==> config.mk <==
export PLATFORM = asap7
export DESIGN_NAME = boundary_scan_register
export DESIGN_NICKNAME = d
export VERILOG_FILES = /design/src/rtl/boundary_scan_register.sv
export SDC_FILE = /design/constraint.sdc
export NUM_CORES = 1
export LEC_CHECK = 0
export BUFFER_PORTS_ARGS = -buffer_cell BUFx4_ASAP7_75t_R
export CAP_MARGIN = 40
export CORE_UTILIZATION = 48
export CORNER = WC
export CTS_CLUSTER_SIZE = 10
export DETAILED_ROUTE_END_ITERATION = 12
export GPL_ROUTABILITY_DRIVEN = 1
export PLACE_DENSITY = 0.85
export REMOVE_ABC_BUFFERS = 1
export SLEW_MARGIN = 20
export SYNTH_ARGS = -nofsm -noshare
export SYNTH_HDL_FRONTEND = slang
export SYNTH_SLANG_ARGS = --single-unit
export TNS_END_PERCENT = 30
==> constraint.sdc <==
# times in ps, capacitances in fF
create_clock -name TCK -period 210 [get_ports TCK]
set_input_delay 42 -clock TCK [delete_from_list [all_inputs] [get_ports TCK]]
set_output_delay 42 -clock TCK [all_outputs]
set_load 1 [all_outputs]
==> src/rtl/boundary_scan_register.sv <==
// Boundary-scan register: 8-bit capture/shift chain (bsr) with a parallel
// update latch (upd). Cells [3:0] sit between device pins and core inputs,
// cells [7:4] between core outputs and device pins; bit 0 feeds TDO.
// Optional feature macro: BSR_BYPASS_EN adds a 1-bit bypass register that is
// selected by the BYPASS instruction. Without it, BYPASS behaves as SAMPLE.
module boundary_scan_register (
  input  logic       TCK,
  input  logic       TRST,
  input  logic       TDI,
  output logic       TDO,
  input  logic       capture_dr,
  input  logic       shift_dr,
  input  logic       update_dr,
  input  logic [1:0] instr,
  input  logic [3:0] pin_in,
  output logic [3:0] core_in,
  input  logic [3:0] core_out,
  output logic [3:0] pin_out
);

  typedef enum logic [1:0] {
    INSTR_BYPASS = 2'b00,
    INSTR_SAMPLE = 2'b01,
    INSTR_EXTEST = 2'b10,
    INSTR_INTEST = 2'b11
  } instr_e;

  instr_e     op;
  logic       bsr_sel;
  logic [7:0] bsr;
  logic [7:0] upd;

  assign op = instr_e'(instr);

`ifdef BSR_BYPASS_EN
  logic byp;

  assign bsr_sel = (op != INSTR_BYPASS);

  // Bypass bit: captures 0, shifts TDI; only active while BYPASS is selected
  always_ff @(posedge TCK) begin
    if (TRST) begin
      byp <= 1'b0;
    end else if (!bsr_sel) begin
      if (capture_dr) begin
        byp <= 1'b0;
      end else if (shift_dr) begin
        byp <= TDI;
      end
    end
  end
`else
  assign bsr_sel = 1'b1;
`endif

  // Scan chain and update latch; capture beats shift beats update
  always_ff @(posedge TCK) begin
    if (TRST) begin
      bsr <= '0;
      upd <= '0;
    end else if (capture_dr) begin
      if (bsr_sel) begin
        bsr <= {core_out, pin_in};
      end
    end else if (shift_dr) begin
      if (bsr_sel) begin
        bsr <= {TDI, bsr[7:1]};
      end
    end else if (update_dr) begin
      upd <= bsr;
    end
  end

  // Serial output and pin/core muxes, all combinational on instr
  always_comb begin
`ifdef BSR_BYPASS_EN
    TDO = bsr_sel ? bsr[0] : byp;
`else
    TDO = bsr[0];
`endif
    core_in = (op == INSTR_INTEST) ? upd[3:0] : pin_in;
    pin_out = (op == INSTR_EXTEST) ? upd[7:4] : core_out;
  end

endmodule

==> flow_metrics.py, run 1 <==
metrics = {
    "cts": {
        "clockRootBuffer": "BUFx2",
        "cts_buffers": 3,
        "ctsLongestPathBuffers": 2,
        "cts_max_level": 1,
        "insertion_delay_ps": 66,
        "clock-sinks": 16,
        "clkTransAtPathRegs_ps": 46,
        "cts_tree": "built",
    },
    "logic_synthesis": {
        "avgSynthCellArea_um2": 0.129,
        "ys_ff_latch": 16,
        "yosys.area.top_type": "DFFHQNx1",
        "netlist_instances": 103,
        "synth_top_area_share": 0.351,
        "synth.area.top_cells": "DFFHQNx1 (35%), AOI211x1 (11%), AO21x1 (9.2%), OAI22x1 (6.6%), AND4x1 (6.1%)",
        "yosysSeqAreaShare": 0.351,
        "ys_types": 18,
        "syn-cell-area_um2": 13.3,
        "yosysWarnings": 1,
    },
    "cells_and_area": {
        "fin_nets": 167,
        "diodes": 0,
        "drive_gt1_frac": 0.453,
        "final_cell_mix": "BUFx2 (26), DFFHQNx1 (16), BUFx4 (15), AO21x1 (14)",
        "postLayoutCellArea_um2": 18.5,
        "final_common_cell": "BUFx2",
        "syn_to_final_growth_pct": 39.0,
    },
    "sta": {
        "maxSlewViolCount": 0,
        "slew_headroom": 0.568,
        "setup_violations": 14,
        "max_freq_mhz": 3220,
        "post-route-min-period_ps": 310,
        "worst_pin_slew_ps": 138,
        "rsz0062_at_grt": "true",
        "skew_ps": 5.76,
        "final_hold_viol_count": 0,
        "min_period_over_period": 1.48,
        "setup_slack_ps": -100,
    },
    "floorplanning": {
        "core_area_um2": 26.6,
        "dieHeight_um": 7.26,
        "io-pin-count": 25,
        "die_width_um": 7.26,
        "start_util": 0.500,
        "die-area_um2": 52.8,
        "rows": 19,
    },
    "routing": {
        "firstDrtPassIters": 2,
        "initialDrtViolationCount": 37,
        "drtAntennaViolNets": 0,
        "drc": 0,
        "vias": 1124,
        "wl_um": 295,
        "avgViaCountPerCell": 5.98,
        "drt-wirelength-per-cell_um": 1.57,
    },
    "setup_path": {
        "critPathLaunchType": "flip-flop",
        "crit_slowest_cell": "DFFHQNx1",
        "required_ps": 168,
        "path_cells": "INVx1, AND3x1, AO21x1, BUFx4f",
        "max_stage_delay_ps": 91,
        "critPathArrivalTime_ps": 268,
        "critPathCaptureType": "output pin",
        "critPathMaxFanout": 2,
        "crit_type": "flip-flop to output pin",
    },
    "placed_design": {
        "dp_hpwl_um": 233,
        "portBuffers": 24,
        "gp_congestion": 0.457,
        "dpl_cell_area_um2": 17.6,
    },
    "power": {
        "total_power_uw": 167,
        "power_leakage_uw": 0.213,
        "ir_drop_v": 0.00696,
        "power.density_nw_per_um2": 9020,
    },
    "job": {
        "drv_cap": 0,
    },
    "global_route": {
        "grt_pass1_wl_um": 481,
        "grt.total_usage": 0.0746,
        "grt_start_max_net_pins": 15,
        "gr-total-overflow": 0,
        "grt_pass1_vias": 1153,
    },
    "run_status": {
        "violations": "negative setup slack",
        "status": "finished with violations",
    },
    "hold_path": {
        "hold_class": "input port to flip-flop",
    },
}
cell families (layout without fill, tap and decap cells):
family / Yosys count / after routing / synth area share
buf+inv: 19 / 66 / 0.109
flops: 16 / 16 / 0.351
compound gates: 31 / 31 / 0.288
simple gates: 37 / 37 / 0.252
Yosys cell counts:
library cell,instances
OR2x2,1
INVx1,10
AO21x1,14
OR3x1,2
AND3x1,4
AND4x1,8
OAI22x1,6
BUFx3,1
BUFx6f,4
AND2x2,8
NAND2x1,9
NOR2x1,5
OA211x2,2
BUFx2,3
OA21x2,1
DFFHQNx1,16
BUFx4f,1
AOI211x1,8
routing by layer:
metal,wire (um),GRT usage,vias up,part of all wire
M5,18,0.0299,0,0.061
M4,26,0.0284,21,0.088
M3,156,0.163,78,0.53
M6,0,0,0,0
M2,93,0.140,573,0.32
M7,0,0,-,0
M1,-,-,452,-
through the flow:
step	utilization	cells	setup TNS, ps	hold WS [ps]	setup slack [ps]
after floorplan	-	94	-1.63	34.4	-1.63
after global placement	0.662	179	-1030	74.4	-70.4
after detailed placement	0.662	179	-1116	74.9	-78.9
after CTS	0.688	186	-768	12.3	-96.9
after global routing	0.695	188	-895	9.55	-108
final	0.695	188	-785	13.4	-100
area by class of cell:
cell class / instances / area [um^2]
fill: 150 / 8.11
multi-input combinational: 68 / 7.19
timing repair buffer: 52 / 4.75
sequential: 16 / 4.67
tap: 38 / 1.11
inverter: 10 / 0.437
clock buffer: 4 / 0.335
report_power, final:
part	internal [uW]	leakage, uW	switching, uW
clock network	18.2	0.00471	22.7
registers	75.9	0.0439	2.67
logic	26.7	0.165	20.4
final timing paths:
kind | from | endpoint | slack, ps | cells after the start
worst max-delay path | upd[6] | pin_out[2] | -100 | 4
worst min-delay path | core_out[2] | bsr[6] | 13 | 3
worst max register to register | upd[5] | upd[5] | -11 | 4
worst min register to register | upd[7] | upd[7] | 109 | 2
critical path: cells and delay by family, from the launching register on:
| family | cells | cell delay [ps] |
|---|---|---|
| AOI/OAI and AO/OA | 1 | 28 |
| buffers and inverters | 2 | 48 |
| DFF | 1 | 91 |
| and+or+nand+nor | 1 | 36 |
registers in the layout (all words and copies together), names as in the netlist:
signal,cells
bsr,8
upd,8
timing repair:
| item | in CTS | in global routing |
|---|---|---|
| hold endpoints to repair | 1 | 0 |
| pin swaps | 4 | 3 |
| setup buffers | 2 | 2 |
| hold buffers | 1 | 0 |
| setup endpoints to repair | 11 | 14 |
| resized for setup | 9 | 4 |
Power figures use the tool's default switching activity.
==> run 2, diff against run 1 <==
--- a/config.mk
+++ b/config.mk
@@ -5,9 +5,12 @@
 export SDC_FILE = /design/constraint.sdc
 export NUM_CORES = 1
 export LEC_CHECK = 0
+export ABC_AREA = 1
 export BUFFER_PORTS_ARGS = -buffer_cell BUFx4_ASAP7_75t_R
 export CAP_MARGIN = 40
-export CORE_UTILIZATION = 48
+export CORE_ASPECT_RATIO = 1.75
+export CORE_MARGIN = 2
+export CORE_UTILIZATION = 49
 export CORNER = WC
 export CTS_CLUSTER_SIZE = 10
 export DETAILED_ROUTE_END_ITERATION = 12
@@ -18,4 +21,3 @@
 export SYNTH_ARGS = -nofsm -noshare
 export SYNTH_HDL_FRONTEND = slang
 export SYNTH_SLANG_ARGS = --single-unit
-export TNS_END_PERCENT = 30
==> flow_metrics.py, run 2 <==
metrics = {
    "cts": {
        "clockRootBuffer": "BUFx2",
        "cts_tree": "built",
        "cts_buffers": 3,
        "ctsLongestPathBuffers": 2,
        "cts_max_level": 1,
        "insertion_delay_ps": 64,
        "clock-sinks": 16,
        "clkTransAtPathRegs_ps": 44,
    },
    "sta": {
        "whs_ps": 32.0,
        "worst_pin_slew_ps": 108,
        "skew_ps": 4.07,
        "rsz0062_at_grt": "true",
        "min_period_over_period": 1.38,
        "final.setup.tns_ps": -589,
        "setup_slack_ps": -79.0,
        "max_freq_mhz": 3460,
        "setup_violations": 9,
        "slew_headroom": 0.662,
        "post-route-min-period_ps": 289,
        "maxSlewViolCount": 0,
        "final_hold_viol_count": 0,
    },
    "floorplanning": {
        "core_area_um2": 30.7,
        "die-area_um2": 94.9,
        "rows": 27,
        "die_width_um": 8.27,
        "dieHeight_um": 11.5,
        "start_util": 0.509,
        "io-pin-count": 25,
    },
    "placed_design": {
        "gp_congestion": 0.484,
        "dp_cells": 222,
        "portBuffers": 24,
        "pre_cts_ws_ps": -77.0,
        "dp_hpwl_um": 265,
    },
    "setup_path": {
        "required_ps": 168,
        "crit_type": "flip-flop to output pin",
        "critPathLaunchType": "flip-flop",
        "rr_worst_depth": 4,
        "critPathMaxFanout": 2,
        "critPathArrivalTime_ps": 247,
        "critPathCaptureType": "output pin",
    },
    "global_route": {
        "m3_usage": 0.0930,
        "grt_pass1_vias": 1246,
        "grt_pass1_wl_um": 493,
        "grt_start_max_net_pins": 11,
        "grt_util_m4": 0.0126,
        "gr-total-overflow": 0,
        "grt_busiest_layer": "M3",
        "grt.total_usage": 0.0394,
        "grt_use_m2": 0.0604,
    },
    "routing": {
        "wl_um": 280,
        "vias": 1129,
        "firstDrtPassIters": 2,
        "avgViaCountPerCell": 4.97,
        "drt-wirelength-per-cell_um": 1.23,
        "drtAntennaViolNets": 0,
        "drc": 0,
        "initialDrtViolationCount": 19,
    },
    "power": {
        "ir_drop_v": 0.00263,
        "power_leakage_uw": 0.247,
        "power.density_nw_per_um2": 7910,
        "total_power_uw": 170,
    },
    "logic_synthesis": {
        "yosysWarnings": 1,
        "synthFlopType": "DFFHQNx1",
        "ys_types": 18,
        "netlist_instances": 127,
        "yosys.area.top_type": "DFFHQNx1",
        "async_reset_ff_frac": 0,
        "synth_most_common_cell": "INVx1",
        "syn-cell-area_um2": 15.6,
        "synthTopCellsByCount": "INVx1 (23), AOI21x1 (16), DFFHQNx1 (16), OAI21x1 (16), NOR2x1 (10)",
        "ys_ff_latch": 16,
        "yosysSeqAreaShare": 0.299,
        "synth.area.top_cells": "DFFHQNx1 (30%), AOI21x1 (12%), OAI21x1 (12%), NAND3x1 (8.2%), INVx1 (6.4%)",
        "avgSynthCellArea_um2": 0.123,
        "synth_top_area_share": 0.299,
    },
    "cells_and_area": {
        "syn_to_final_growth_pct": 37.2,
        "final_common_cell": "INVx1",
        "fill_cells": 173,
        "fin_nets": 190,
        "final_cells": 227,
        "reg.largest.list": "bsr x8, upd x8",
        "final_cell_mix": "INVx1 (21), BUFx2 (18), OAI21x1 (16), AOI21x1 (16), DFFHQNx1 (16)",
        "drive_gt1_frac": 0.393,
        "seq_area_um2": 4.67,
        "diodes": 0,
        "multi_input_area_um2": 8.46,
    },
    "hold_path": {
        "hold_class": "input port to flip-flop",
        "holdPathStages": 4,
    },
    "job": {
        "drv_cap": 0,
    },
    "run_status": {
        "violations": "negative setup slack",
        "status": "finished with violations",
    },
}
==> run 2: cell count changes after synthesis, moves of 10 or more <==
cell	previous run	this run
OAI21x1	0	16
INVx1	10	23
AOI21x1	0	16
AO21x1	14	4
==> run 2: report_power, final <==
part	switching [uW]	internal, uW
registers	1.86	74.9
clock network	22.0	18.2
logic	26.5	26.0
total	50.4	119
==> run 2: timing repair <==
action / in CTS / in global routing
setup buffers: 3 / 1
hold buffers: 0 / 0
endpoints found under the setup margin: 9 / 12
resized for setup: 20 / 2
==> run 2: critical path, stage by stage, from the launching register on <==
cell and delay (ps):
DFFHQNx1 92, NOR2x1 24, AO21x1 39, BUFx4f 28
==> run 2: area by class of cell <==
type                            count  share of cell area
Timing Repair Buffer               48               0.228
Clock buffer                        4              0.0156
Tap cell                           54              0.0734
Inverter                           29              0.0707
Sequential cell                    16               0.218
Multi-Input combinational cell     76               0.394
==> run 2: per-stage QoR <==
step                      utilization  cell area [um^2]
after detailed placement        0.673              20.7
final                           0.698              21.4
after CTS                       0.705              21.6
after global routing            0.698              21.4
after global placement          0.673              20.7
after floorplan                     -              14.6
==> run 2: per-layer routing <==
layer | part of all wire | wire length [um]
M2 | 0.28 | 78
M3 | 0.58 | 161
M4 | 0.068 | 19
M5 | 0.071 | 20
M6 | 0 | 0
M7 | 0 | 0
==> run 2: cells by family (layout without fill, tap and decap cells) <==
family	Yosys count	in the layout	share of synthesized area
AND/OR/NAND/NOR	36	36	0.254
buffers and inverters	35	81	0.160
flip-flops	16	16	0.299
AO/OA/AOI/OAI	40	40	0.287
==> run 2: worst paths after layout <==
check / startpoint / endpoint / slack (ps)
max: upd[1] / core_in[1] / -79
min: TRST / bsr[4] / 32
max reg2reg: upd[1] / upd[1] / 8
min reg2reg: bsr[4] / bsr[3] / 107
==> run 3, diff against run 2 <==
--- a/config.mk
+++ b/config.mk
@@ -8,7 +8,6 @@
 export ABC_AREA = 1
 export BUFFER_PORTS_ARGS = -buffer_cell BUFx4_ASAP7_75t_R
 export CAP_MARGIN = 40
-export CORE_ASPECT_RATIO = 1.75
 export CORE_MARGIN = 2
 export CORE_UTILIZATION = 49
 export CORNER = WC
==> flow_metrics.py, run 3 (same netlist as run 2, synthesis figures left out) <==
metrics = {
    "setup_path": {
        "required_ps": 168,
        "critPathArrivalTime_ps": 245,
        "r2r_slack_ps": -17,
        "crit_type": "flip-flop to output pin",
        "critPathLaunchType": "flip-flop",
        "r2r_start": "upd[1]",
        "critPathCaptureType": "output pin",
        "critPathMaxFanout": 2,
        "rr_worst_depth": 5,
        "rr_endpoint": "upd[1]",
    },
    "sta": {
        "final.setup.tns_ps": -609,
        "final_hold_viol_count": 0,
        "min_period_over_period": 1.37,
        "worst_pin_slew_ps": 115,
        "setup_violations": 12,
        "setup_slack_ps": -77.2,
        "max_freq_mhz": 3480,
        "skew_ps": 4.20,
        "maxSlewViolCount": 0,
        "rsz0062_at_grt": "true",
        "slew_headroom": 0.640,
        "post-route-min-period_ps": 287,
    },
    "placed_design": {
        "dp_cells": 205,
        "pre_cts_ws_ps": -74.6,
        "gp_congestion": 0.461,
        "dp_hpwl_um": 252,
        "portBuffers": 24,
        "dpl_cell_area_um2": 19.9,
    },
    "cells_and_area": {
        "drive_gt1_frac": 0.397,
        "final_cells": 214,
        "final_core_util": 0.707,
        "reg.largest.list": "bsr x8, upd x8",
        "diodes": 0,
        "syn_to_final_growth_pct": 35.9,
        "final_cell_mix": "INVx1 (21), OAI21x1 (16), AOI21x1 (16), DFFHQNx1 (16), BUFx4 (15)",
        "fin_nets": 192,
        "fill_cells": 135,
        "final_common_cell": "INVx1",
        "postLayoutCellArea_um2": 21.2,
    },
    "cts": {
        "clkTransAtPathRegs_ps": 44,
        "clock-sinks": 16,
        "cts_hold_buf": 0,
        "cts_max_level": 1,
        "cts_tree": "built",
        "clockRootBuffer": "BUFx2",
        "cts_buffers": 3,
        "insertion_delay_ps": 63,
        "ctsLongestPathBuffers": 2,
    },
    "floorplanning": {
        "die_width_um": 9.65,
        "core_area_um2": 30.0,
        "start_util": 0.520,
        "dieHeight_um": 9.65,
        "io-pin-count": 25,
        "die-area_um2": 93.1,
        "rows": 20,
    },
    "power": {
        "power_leakage_uw": 0.262,
        "power.density_nw_per_um2": 7670,
        "ir_drop_v": 0.00492,
        "p_sw_frac": 0.306,
        "pwr-share-seq": 0.471,
        "intPower_uw": 113,
        "power.switching_uw": 49.9,
        "power_frac_clock": 0.200,
        "combPwrFrac": 0.328,
    },
    "global_route": {
        "grt.total_usage": 0.0399,
        "grt_start_max_net_pins": 16,
        "gr-total-overflow": 0,
        "grt_pass1_vias": 1136,
        "grt_pass1_wl_um": 486,
    },
    "routing": {
        "wl_m2_um": 111,
        "initialDrtViolationCount": 10,
        "avgViaCountPerCell": 5.55,
        "drc": 0,
        "dr_wl_m4_um": 25,
        "drtAntennaViolNets": 0,
        "drt-wirelength-per-cell_um": 1.45,
        "route.m3.wl_um": 152,
        "wl_um": 310,
        "vias": 1187,
        "firstDrtPassIters": 2,
    },
    "hold_path": {
        "min_from": "TRST",
        "holdPathStages": 2,
        "min_delay_worst_endpoint": "upd[6]",
        "hold_class": "input port to flip-flop",
    },
    "job": {
        "drv_cap": 0,
    },
    "run_status": {
        "status": "finished with violations",
        "violations": "negative setup slack",
    },
}
## run 3: cell type report
cell class	instances	area, um^2	area share
well taps	40	1.17	0.0549
inverters	29	1.52	0.0714
flip-flops and latches	16	4.67	0.220
repair buffers	50	5.22	0.246
clock buffers	3	0.219	0.0103
multi-input cells	76	8.46	0.398
## run 3: power groups by stage
| stage | logic [uW] | clock network [uW] | registers, uW |
|---|---|---|---|
| finish | 53.5 | 32.6 | 76.8 |
| CTS | 52.0 | 32.3 | 76.8 |
| global route | 56.2 | 35.1 | 77.0 |
| global placement | 48.4 | 0 | 79.5 |
| detailed placement | 49.3 | 0 | 79.6 |
| floorplan | 25.5 | 0 | 79.4 |
## run 3: routing by layer
metal  up-vias  GRT usage  part of all wire
M7           -          0                 0
M6           0          0                 0
M5           0     0.0208             0.065
M4          15    0.00894             0.081
M3          56     0.0845              0.49
M2         620     0.0788              0.36
M1         496          -                 -
## run 3: worst max path at each step
stage / startpoint / endpoint / slack, ps / depth (start not counted)
floorplan: instr[0] / core_in[0] / 13 / 3
global placement: instr[0] / core_in[1] / -71 / 5
detailed placement: instr[0] / core_in[1] / -75 / 5
CTS: upd[3] / core_in[3] / -76 / 3
global route: upd[1] / core_in[1] / -84 / 3
finish: upd[3] / core_in[3] / -77 / 3
## run 3: metrics by stage
step	power, uW	hold slack [ps]
floorplan	105	33.3
global placement	128	93.8
detailed placement	129	94.9
CTS	161	20.5
global route	168	17.2
finish	163	19.3
## run 3: timing repair
action                                 4_1_cts  5_1_grt
endpoints found under the hold margin        0        0
gates resized for setup                     15       15
setup endpoints to repair                    9       11
setup buffers                                3        5
## run 3: worst max-delay path, stage by stage (launching register included)
cell	delay (ps)
DFFHQNx1	91
NOR2x1	23
AO21x1	39
BUFx4f	29
